[src/rtl/alu_seq8.sv]
// Time-shares a 4-bit ALU between two clients to run 8-bit ADD/SUB/AND/OR in 2-3 nibble passes.
// Latency gnt->done is 3 cycles, or 4 with a carry-fix pass. Requests wait while busy; there is no other backpressure.
// Define ALU_SEQ8_RR_EN for round-robin arbitration. The default is fixed priority, with client 0 winning.
module alu_seq8 (
   input  logic       clk,
   input  logic       reset,
   input  logic       req0,
   input  logic       req1,
   input  logic [1:0] op0,
   input  logic [1:0] op1,
   input  logic [7:0] a0,
   input  logic [7:0] b0,
   input  logic [7:0] a1,
   input  logic [7:0] b1,
   output logic       gnt0,
   output logic       gnt1,
   output logic       done0,
   output logic       done1,
   output logic [7:0] res,
   output logic       res_zero,
   output logic       res_carry,
   output logic       res_sign,
   output logic       busy,
   output logic [3:0] alu_a,
   output logic [3:0] alu_b,
   output logic       alu_l,
   output logic [1:0] alu_op,
   input  logic [3:0] alu_r,
   input  logic       alu_carry
);

   localparam logic [2:0] S_IDLE = 3'd0;
   localparam logic [2:0] S_LO   = 3'd1;
   localparam logic [2:0] S_HI   = 3'd2;
   localparam logic [2:0] S_FIX  = 3'd3;
   localparam logic [2:0] S_DONE = 3'd4;

   localparam logic [2:0] ENC_ADD = 3'b000;
   localparam logic [2:0] ENC_SUB = 3'b001;
   localparam logic [2:0] ENC_AND = 3'b100;
   localparam logic [2:0] ENC_OR  = 3'b101;

   localparam logic [1:0] OP_ADD = 2'b00;
   localparam logic [1:0] OP_SUB = 2'b01;

   logic [2:0] state;
   logic [1:0] op_q;
   logic [3:0] a_hi;
   logic [3:0] b_hi;
   logic [3:0] r_lo;
   logic       c_lo;
   logic       c_hi;
   logic       owner;
   logic       pick1;
   logic       need_fix;
   logic [1:0] sel_op;
   logic [7:0] sel_a;
   logic [7:0] sel_b;
   logic [7:0] res_hi_pass;
   logic [7:0] res_fix_pass;

   function automatic logic [2:0] enc_of(input logic [1:0] op);
      case (op)
         2'b00:   enc_of = ENC_ADD;
         2'b01:   enc_of = ENC_SUB;
         2'b10:   enc_of = ENC_AND;
         default: enc_of = ENC_OR;
      endcase
   endfunction

`ifdef ALU_SEQ8_RR_EN
   logic last_served;

   // On a tie the client not served last wins; the reset value of 1 lets client 0 win first.
   assign pick1 = req1 & (~req0 | ~last_served);

   always_ff @(posedge clk or posedge reset) begin
      if (reset)
         last_served <= 1'b1;
      else if (state == S_IDLE && (req0 || req1))
         last_served <= pick1;
   end
`else
   assign pick1 = req1 & ~req0;
`endif

   assign sel_op = pick1 ? op1 : op0;
   assign sel_a  = pick1 ? a1 : a0;
   assign sel_b  = pick1 ? b1 : b0;

   assign gnt0  = (state == S_IDLE) & ~reset & req0 & ~pick1;
   assign gnt1  = (state == S_IDLE) & ~reset & pick1;
   assign done0 = (state == S_DONE) & ~owner;
   assign done1 = (state == S_DONE) & owner;
   assign busy  = (state != S_IDLE);

   // The high pass runs without carry-in, so a low-nibble carry (ADD) or borrow (SUB) is applied in FIX.
   assign need_fix     = ((op_q == OP_ADD) & c_lo) | ((op_q == OP_SUB) & ~c_lo);
   assign res_hi_pass  = {alu_r, r_lo};
   assign res_fix_pass = {alu_r, r_lo};

   always_ff @(posedge clk or posedge reset) begin
      if (reset) begin
         state     <= S_IDLE;
         op_q      <= 2'b00;
         a_hi      <= 4'h0;
         b_hi      <= 4'h0;
         r_lo      <= 4'h0;
         c_lo      <= 1'b0;
         c_hi      <= 1'b0;
         owner     <= 1'b0;
         res       <= 8'h00;
         res_zero  <= 1'b0;
         res_carry <= 1'b0;
         res_sign  <= 1'b0;
         alu_a     <= 4'h0;
         alu_b     <= 4'h0;
         alu_l     <= 1'b0;
         alu_op    <= 2'b00;
      end else begin
         case (state)
            S_IDLE: begin
               if (req0 || req1) begin
                  owner                <= pick1;
                  op_q                 <= sel_op;
                  a_hi                 <= sel_a[7:4];
                  b_hi                 <= sel_b[7:4];
                  alu_a                <= sel_a[3:0];
                  alu_b                <= sel_b[3:0];
                  {alu_l, alu_op}      <= enc_of(sel_op);
                  state                <= S_LO;
               end
            end
            S_LO: begin
               r_lo  <= alu_r;
               c_lo  <= alu_carry;
               alu_a <= a_hi;
               alu_b <= b_hi;
               state <= S_HI;
            end
            S_HI: begin
               c_hi <= alu_carry;
               if (need_fix) begin
                  alu_a           <= alu_r;
                  alu_b           <= (op_q == OP_ADD) ? 4'h1 : 4'hF;
                  {alu_l, alu_op} <= ENC_ADD;
                  state           <= S_FIX;
               end else begin
                  res             <= res_hi_pass;
                  res_zero        <= (res_hi_pass == 8'h00);
                  res_sign        <= res_hi_pass[7];
                  res_carry       <= op_q[1] ? 1'b0 : alu_carry;
                  alu_a           <= 4'h0;
                  alu_b           <= 4'h0;
                  {alu_l, alu_op} <= 3'b000;
                  state           <= S_DONE;
               end
            end
            S_FIX: begin
               res             <= res_fix_pass;
               res_zero        <= (res_fix_pass == 8'h00);
               res_sign        <= res_fix_pass[7];
               res_carry       <= (op_q == OP_ADD) ? (c_hi | alu_carry) : (c_hi & alu_carry);
               alu_a           <= 4'h0;
               alu_b           <= 4'h0;
               {alu_l, alu_op} <= 3'b000;
               state           <= S_DONE;
            end
            default: state <= S_IDLE;
         endcase
      end
   end

endmodule
[config.mk]
export PLATFORM = ihp-sg13g2
export DESIGN_NAME = alu_seq8
export DESIGN_NICKNAME = d
export VERILOG_FILES = /design/src/rtl/alu_seq8.sv
export SDC_FILE = /design/constraint.sdc
export NUM_CORES = 1
export LEC_CHECK = 0
export BUFFER_PORTS_ARGS = -buffer_cell sg13g2_buf_2
export CAP_MARGIN = 10
export CORE_MARGIN = 35
export CORE_UTILIZATION = 52
export DETAILED_ROUTE_END_ITERATION = 8
export GPL_TIMING_DRIVEN = 0
export HOLD_SLACK_MARGIN = 0.15
export PLACE_DENSITY_LB_ADDON = 0.12
export SKIP_CTS_REPAIR_TIMING = 1
export SLEW_MARGIN = 20
export SYNTH_ARGS = -nofsm -noshare
export SYNTH_HDL_FRONTEND = slang
export SYNTH_SLANG_ARGS = --single-unit
export TNS_END_PERCENT = 100
[constraint.sdc]
create_clock -name clk -period 1.9 [get_ports clk]
set_clock_uncertainty 0.15 [all_clocks]
set_input_delay 0.38 -clock clk [delete_from_list [all_inputs] [get_ports clk]]
set_output_delay 0.38 -clock clk [all_outputs]
set_load 0.05 [all_outputs]
==> impl_metrics.toml, run 1 <==
[critical_path]
max_stage_delay_ns = 0.19
worstPathCellList = "buf_2, inv_2, buf_1, buf_1, buf_2, and3_1, buf_2"
path_common_cell = "buf_2"
crit_start = "reset"
cp_max_fo = 8
worstPathRequired_ns = 1.37
crit_type = "input pin to output pin"
critPathSlowestCell = "buf_2"
cp-end-kind = "output pin"
r2r_start = "state[0]"
cp_data_arrival_time_ns = 1.23
start_kind = "input pin"

[detailed_routing]
routedWlPerCell_um = 29.7
wl_metal3_mm = 4.50
dr.pass1.iters = 4
viasPerCell = 5.67
wl_metal2_mm = 3.97
drc = 0
drt_iter0_markers = 80
drt_wl_total_mm = 8.59
vias = 1639
wl_metal4_um = 126
postRouteAntennaNets = 0

[floorplanning]
die_h_um = 155
start_util_pct = 55.7
io_pins = 72
dieArea_um2 = 24000
core_area_um2 = 6710
die_w_um = 155
taps = 0
rows = 21

[sta]
finalHoldViolCount = 0
rsz0062_at_grt = "no"
drv_fanout = 0
final.min_clock_period_ns = 1.76
fin_crit_sh_pct = 92.5
tns_ns = 0
timing.fmax_ghz = 0.569
worst_slack_ns = 0.142
tightest_slew_ns = 0.358
report.final.slew_viol_count = 0
holdWs_ns = 0.138
timing.slew.headroom_pct = 85.7
setup_viol = 0

[cts]
cts_sinks = 40
cts_buffers = 9
cts.path.max_buffers = 2
cts_tree = "done"
clock_latency_ns = 0.23
clock-root-buffer = "buf_4"
htreeDepth = 3
clk_pin_slew_ns = 0.04

[power]
cellLeakagePower_nw = 162
power-per-cell-area_nw_per_um2 = 814
total_power_mw = 3.74
ir_drop_mv = 7.86

[cells_and_area]
nets = 336
num_antenna_cells = 0
stdcell_count = 289
area_delta_synth_final_pct = 23.1
drive_gt1_share_pct = 33.6

[synthesis]
yosysWarnings = 1
yosys.area.top_type = "dfrbpq_1"
synth_nets = 242
synthTopCellsByArea = "dfrbpq_1, mux2_1, o21ai_1"
syn_area_per_cell_um2 = 19.0
netlist_instances = 197
synthTopCellsByCount = "dfrbpq_1, mux2_1, inv_1, o21ai_1"
syn_area_um2 = 3740
synth_top_area_share_pct = 52.5
ys_types = 29
ys_ff_latch = 40
synthFlopType = "dfrbpq_1"
yosysSeqAreaShare_pct = 52.5
synth_most_common_cell = "dfrbpq_1"

[status]
status = "finished, final reports clean"

[place]
io_buffers = 69
dp.final_hpwl_mm = 7.28
dp_cells = 280
place_ws_ns = 0.0515
gp_congestion = 0.555

[global_routing]
grt_overflow = 0
grt_pass1_vias = 1780
grt_use_total_pct = 4.81
grt_pass1_wl_mm = 12.5
antenna_found_initial = 0
grt_max_degree = 9

[min_path]
min_from = "alu_b[0]"
hold_class = "flip-flop to flip-flop"

[flow_run]
cap_viol_max_count = 0
-- power breakdown --
group          total [mW]  switching (mW)  internal, mW
Combinational        1.52           0.907         0.617
Clock               0.348           0.175         0.173
Sequential           1.87           0.152          1.72
-- layer usage --
metal | global-route usage [%] | vias to the layer above | share of wire, %
Metal3 | 9.28 | 19 | 52
Metal4 | 0.0734 | 0 | 1.5
Metal5 | 0 | - | 0
Metal1 | - | 901 | -
Metal2 | 9.91 | 719 | 46
-- final cells by class --
cell class                      instances  area [um2]
Tie cell                                1        7.26
Clock buffer                            9         131
Timing Repair Buffer                   83         729
Multi-Input combinational cell        126        1490
Buffer                                 14         192
Inverter                               16        88.9
Sequential cell                        40        1960
Fill cell                             331        2110
-- sequential cells by signal (all words and copies together), names as in the netlist --
register / flops
alu_l: 1
alu_op: 1
alu_a: 4
res_zero: 1
c_lo: 1
res_carry: 1
owner: 1
r_lo: 4
c_hi: 1
op_q: 2
a_hi: 4
b_hi: 4
res: 8
state: 3
alu_b: 4
-- kinds of logic after synthesis --
group | count (synthesis) | share of synthesized area (%)
AND/OR/NAND/NOR | 51 | 12.4
AO/OA/AOI/OAI | 41 | 10.9
flip-flops | 40 | 52.5
multiplexers | 33 | 16.2
buffers and inverters | 30 | 7.48
XOR/XNOR | 1 | 0.389
other | 1 | 0.194
-- placed cells by master (no fill, tap or decap), types with 2 or more instances in the layout --
cell type	instances
buf_2	73
dfrbpq_1	40
mux2_1	30
buf_1	16
o21ai_1	16
inv_1	15
buf_4	14
a21oi_1	13
nand2_1	13
nor2_1	9
a22oi_1	8
nand2b_1	7
nor4_1	4
or2_1	4
a221oi_1	4
buf_8	3
and3_1	3
mux2_2	3
and2_1	2
nand3_1	2
-- through the flow --
stage / instance area (um2) / util, %
floorplan: 3740 / -
global placement: 4360 / 65.1
detailed placement: 4470 / 66.6
CTS: 4600 / 68.5
global route: 4600 / 68.6
finish: 4600 / 68.6
-- final timing paths --
| kind | end | slack (ns) | cells past startpoint |
|---|---|---|---|
| worst max-delay path | gnt0 | 0.14 | 7 |
| worst min-delay path | alu_b[0] | 0.14 | 2 |
| worst max register to register | alu_b[1] | 0.42 | 8 |
| worst min register to register | alu_b[0] | 0.14 | 2 |
| max in group asynchronous | res[7] | 0.80 | 5 |
| min in group asynchronous | state[0] | 0.51 | 4 |
-- critical path, delay by kind of cell --
kind	cells	cell delay (ns)
buffers and inverters	6	0.70
and+or+nand+nor	1	0.14
(Power assumes the default switching activity.)
==> inputs of run 2 (changes only) <==
--- a/config.mk
+++ b/config.mk
@@ -12,6 +12,7 @@
 export DETAILED_ROUTE_END_ITERATION = 8
 export GPL_TIMING_DRIVEN = 0
 export HOLD_SLACK_MARGIN = 0.15
+export MAX_ROUTING_LAYER = Metal4
 export PLACE_DENSITY_LB_ADDON = 0.12
 export SKIP_CTS_REPAIR_TIMING = 1
 export SLEW_MARGIN = 20
==> run 2 against run 1 <==
  * Cell area is the same
  * Core utilization is the same
  * Hold slack gained 0.0010 ns
  * Global-route usage grew 1.8 points
  * Critical endpoint unchanged
==> impl_metrics.toml, run 2 (synthesis results as in run 1) <==
[cts]
clock_latency_ns = 0.23
clock-root-buffer = "buf_4"
cts.path.max_buffers = 2
cts_sinks = 40
clk_pin_slew_ns = 0.04
htreeDepth = 3
cts_tree = "done"
cts_buffers = 9

[sta]
tns_ns = 0
rsz0062_at_grt = "no"
setup_viol = 0
timing.fmax_ghz = 0.571
timing.slew.headroom_pct = 85.5
tightest_slew_ns = 0.364
holdWs_ns = 0.139
drv_fanout = 0
fin_crit_sh_pct = 92.2
report.final.slew_viol_count = 0
worst_slack_ns = 0.148
final.min_clock_period_ns = 1.75
finalHoldViolCount = 0

[cells_and_area]
regMostFlops = "res"
layout_commonest_cell = "buf_2"
num_antenna_cells = 0
nets = 336
stdcell_count = 289
stdcell_area_um2 = 4600
drive_gt1_share_pct = 33.6
fin_util_pct = 68.6
final_cell_mix = "buf_2, dfrbpq_1, mux2_1"
area_delta_synth_final_pct = 23.1
largest_reg_flops = 8

[min_path]
min_from = "alu_b[1]"
hold_class = "flip-flop to flip-flop"

[floorplanning]
core_area_um2 = 6710
taps = 0
dieArea_um2 = 24000
die_w_um = 155
rows = 21
die_h_um = 155
start_util_pct = 55.7
io_pins = 72

[status]
status = "finished, final reports clean"

[place]
io_buffers = 69
placed_area_um2 = 4470
gp_congestion = 0.692
dp_cells = 280
dp.final_hpwl_mm = 7.28
place_ws_ns = 0.0515

[detailed_routing]
postRouteAntennaNets = 0
routedWlPerCell_um = 29.8
drt_wl_total_mm = 8.61
drc = 0
drt_iter0_markers = 55
dr.pass1.iters = 4
viasPerCell = 5.67
vias = 1640

[power]
ir_drop_mv = 7.85
cellLeakagePower_nw = 162
total_power_mw = 3.74
power-per-cell-area_nw_per_um2 = 814

[critical_path]
r2r_start = "state[0]"
crit_start = "reset"
cp-end-kind = "output pin"
worstPathRequired_ns = 1.37
start_kind = "input pin"
cp_max_fo = 8
crit_type = "input pin to output pin"
cp_data_arrival_time_ns = 1.22

[flow_run]
cap_viol_max_count = 0

[global_routing]
antenna_found_initial = 0
grt_max_degree = 9
grt_overflow = 0
grt_pass1_wl_mm = 12.5
grt_pass1_vias = 1782
grt_use_total_pct = 6.66
-- run 2: final timing paths --
path	endpoint	slack, ns	cells past startpoint
min	alu_b[1]	0.14	2
max	gnt0	0.15	7
min reg2reg	alu_b[1]	0.14	2
max in group asynchronous	res[7]	0.81	5
min in group asynchronous	state[0]	0.50	4
max reg2reg	alu_b[1]	0.40	8
-- run 2: report_power, final --
part,switching [mW],internal [mW],total (mW)
clock network,0.175,0.173,0.348
logic,0.906,0.617,1.52
registers,0.152,1.72,1.87
total,1.23,2.51,3.74
-- run 2: layout make-up --
cell class | count | area [um2]
fillers | 331 | 2110
flip-flops and latches | 40 | 1960
multi-input cells | 126 | 1490
repair buffers | 83 | 729
plain buffers | 14 | 192
clock buffers | 9 | 131
inverters | 16 | 88.9
tie cells | 1 | 7.26
-- run 2: worst max-delay path, cell delays in order --
cell and delay, ns:
buf_2 0.07, inv_2 0.02, buf_1 0.10, buf_1 0.17
buf_2 0.19, and3_1 0.14, buf_2 0.14
-- run 2: metal layers --
metal	routed length [um]	track usage, %
Metal2	4000	10.0
Metal4	120	0.0183
Metal5	0	-
Metal3	4480	9.26
==> inputs of run 3 (changes only) <==
--- a/config.mk
+++ b/config.mk
@@ -5,6 +5,7 @@
 export SDC_FILE = /design/constraint.sdc
 export NUM_CORES = 1
 export LEC_CHECK = 0
+export ABC_AREA = 1
 export BUFFER_PORTS_ARGS = -buffer_cell sg13g2_buf_2
 export CAP_MARGIN = 10
 export CORE_MARGIN = 35
==> run 3 against run 2 <==
  * Global-route usage increased by 0.63 points
  * Clock power about the same
  * Core utilization decreased by 2.3 points
  * Non-clock buffer count decreased by 1
  * Routed wire length increased by 9.9%
  * Register-to-register slack improved by 0.13 ns
  * Sequential power about the same
  * Critical path depth decreased by 1
  * Clock-buffer cell count unchanged
  * Hold slack improved by 0.0034 ns
  * Fmax increased by 2.2%
  * Area after synthesis increased by 3.2%
  * Largest cell class unchanged
==> impl_metrics.toml, run 3 <==
[status]
status = "finished, final reports clean"

[power]
cellLeakagePower_nw = 174
power-per-cell-area_nw_per_um2 = 781
ir_drop_mv = 4.83

[sta]
tightest_slew_ns = 0.393
setup_viol = 0
finalHoldViolCount = 0
rsz0062_at_grt = "no"
tns_ns = 0
final.min_clock_period_ns = 1.72
report.final.slew_viol_count = 0
worst_slack_ns = 0.185
fin_crit_sh_pct = 90.3
timing.slew.headroom_pct = 84.3
drv_fanout = 0
timing.fmax_ghz = 0.583

[detailed_routing]
postRouteAntennaNets = 0
vias = 1937
wl_metal2_mm = 5.47
drt_wl_total_mm = 9.45
drc = 0
routedWlPerCell_um = 26.4
dr.pass1.iters = 4
viasPerCell = 5.41
wl_metal4_um = 81
drt_iter0_markers = 95
wl_metal3_mm = 3.90

[floorplanning]
die_h_um = 156
die_w_um = 156
taps = 0
rows = 22
io_pins = 72
start_util_pct = 53.9
core_area_um2 = 7150
dieArea_um2 = 24400

[place]
gp_congestion = 0.659
placed_area_um2 = 4600
place_ws_ns = 0.215
io_buffers = 70
dp.final_hpwl_mm = 8.06

[global_routing]
grt_pass1_wl_mm = 13.8
grt_util_metal3_pct = 8.03
grt_use_total_pct = 7.29
use_metal2_pct = 13.6
grt_overflow = 0
grt_pass1_vias = 2009
busiest_layer = "Metal2"
metal4_usage_pct = 0
grt_max_degree = 9
antenna_found_initial = 0

[synthesis]
synthFlopType = "dfrbpq_1"
synth_compound_area_share_pct = 8.38
netlist_instances = 263
synth_most_common_cell = "nand2_1"
synth.mux.area_fraction_pct = 1.88
yosys.area_share.simple_pct = 32.1
yosysSeqAreaShare_pct = 50.8
yosys.area.top_type = "dfrbpq_1"
ys_types = 24
synth_nets = 308
syn_area_um2 = 3850
synth_comb_area_leader = "simple AND/OR/NAND/NOR gates"
synthTopCellsByArea = "dfrbpq_1, nand2_1, nor2_1"
synth_top_area_share_pct = 50.8
yosysWarnings = 1
ys_ff_latch = 40
syn_area_per_cell_um2 = 14.7
synthTopCellsByCount = "nand2_1, nor2_1, dfrbpq_1"
yosys.area_share.xor_xnor_pct = 0

[cells_and_area]
num_antenna_cells = 0
regMostFlops = "res"
final_cell_mix = "buf_2, nand2_1, nor2_1"
area_delta_synth_final_pct = 22.9
fillers = 391
largest_reg_flops = 8
drive_gt1_share_pct = 28.2
nets = 405
layout_commonest_cell = "buf_2"
stdcell_area_um2 = 4740

[min_path]
min_from = "res[2]"
hold_end = "res[2]"
hold_class = "flip-flop to flip-flop"
whs_path_depth = 2

[critical_path]
r2r_end = "alu_b[1]"
cp_data_arrival_time_ns = 1.19
start_kind = "flip-flop"
cp_max_fo = 6
cp-end-kind = "output pin"
crit_type = "flip-flop to output pin"
r2r_start = "state[0]"
regToRegSetupSlack_ns = 0.53
worst_r2r_path_depth = 10
worstPathRequired_ns = 1.37

[cts]
cts_tree = "done"
cts_buffers = 9
clock-root-buffer = "buf_4"
clock_latency_ns = 0.22
cts.path.max_buffers = 2
clk_pin_slew_ns = 0.04
cts_sinks = 40
htreeDepth = 3

[flow_run]
cap_viol_max_count = 0
-- run 3: cell type report --
cell class | instances | area (um2) | area share (%)
Buffer | 10 | 134 | 2.84
Clock buffer | 9 | 131 | 2.76
Inverter | 19 | 122 | 2.57
Multi-Input combinational cell | 193 | 1630 | 34.4
Sequential cell | 40 | 1960 | 41.4
Tie cell | 1 | 7.26 | 0.153
Timing Repair Buffer | 86 | 751 | 15.9
-- run 3: cell families (layout without fill, tap and decap cells) --
kind of cell | count (synthesis) | after routing
AND/OR/NAND/NOR | 154 | 154
flip-flops | 40 | 40
AO/OA/AOI/OAI | 35 | 35
buffers and inverters | 29 | 124
multiplexers | 4 | 4
other | 1 | 1
-- run 3: metrics by stage --
| stage | util, % | power (mW) | cells | hold WS (ns) |
|---|---|---|---|---|
| after floorplan | - | 2.89 | 263 | 0.126 |
| after global placement | 62.8 | 3.31 | 333 | 0.131 |
| after detailed placement | 64.4 | 3.38 | 349 | 0.133 |
| after CTS | 66.3 | 3.73 | 358 | 0.147 |
| after global routing | 66.3 | 3.91 | 358 | 0.155 |
| final | 66.3 | 3.70 | 358 | 0.142 |
-- run 3: worst max-delay path by stage --
stage                         from  endpoint  slack [ns]  cells after the start
after floorplan           state[1]      gnt1        0.24                      5
after global placement       reset    res[7]        0.11                      2
after detailed placement      req0   b_hi[0]        0.21                     10
after CTS                 state[1]      gnt1        0.18                      6
after global routing      state[2]      gnt1         0.1                      6
final                     state[1]      gnt1        0.18                      6
-- run 3: per-layer routing --
layer | share of wire (%) | up-vias
Metal1 | - | 1057
Metal2 | 58 | 858
Metal3 | 41 | 22
Metal4 | 0.86 | 0
Metal5 | 0 | -
-- run 3: power by group --
part           switching, mW  internal, mW
Clock                  0.175         0.173
Combinational          0.988         0.521
Sequential             0.156          1.69
-- run 3: critical path: stages (launching register included) --
cell and delay, ns:
dfrbpq_1 0.25, nor2_2 0.12, nand2_2 0.09, nor2_2 0.15
nand2_1 0.11, nor2_1 0.07, buf_2 0.16
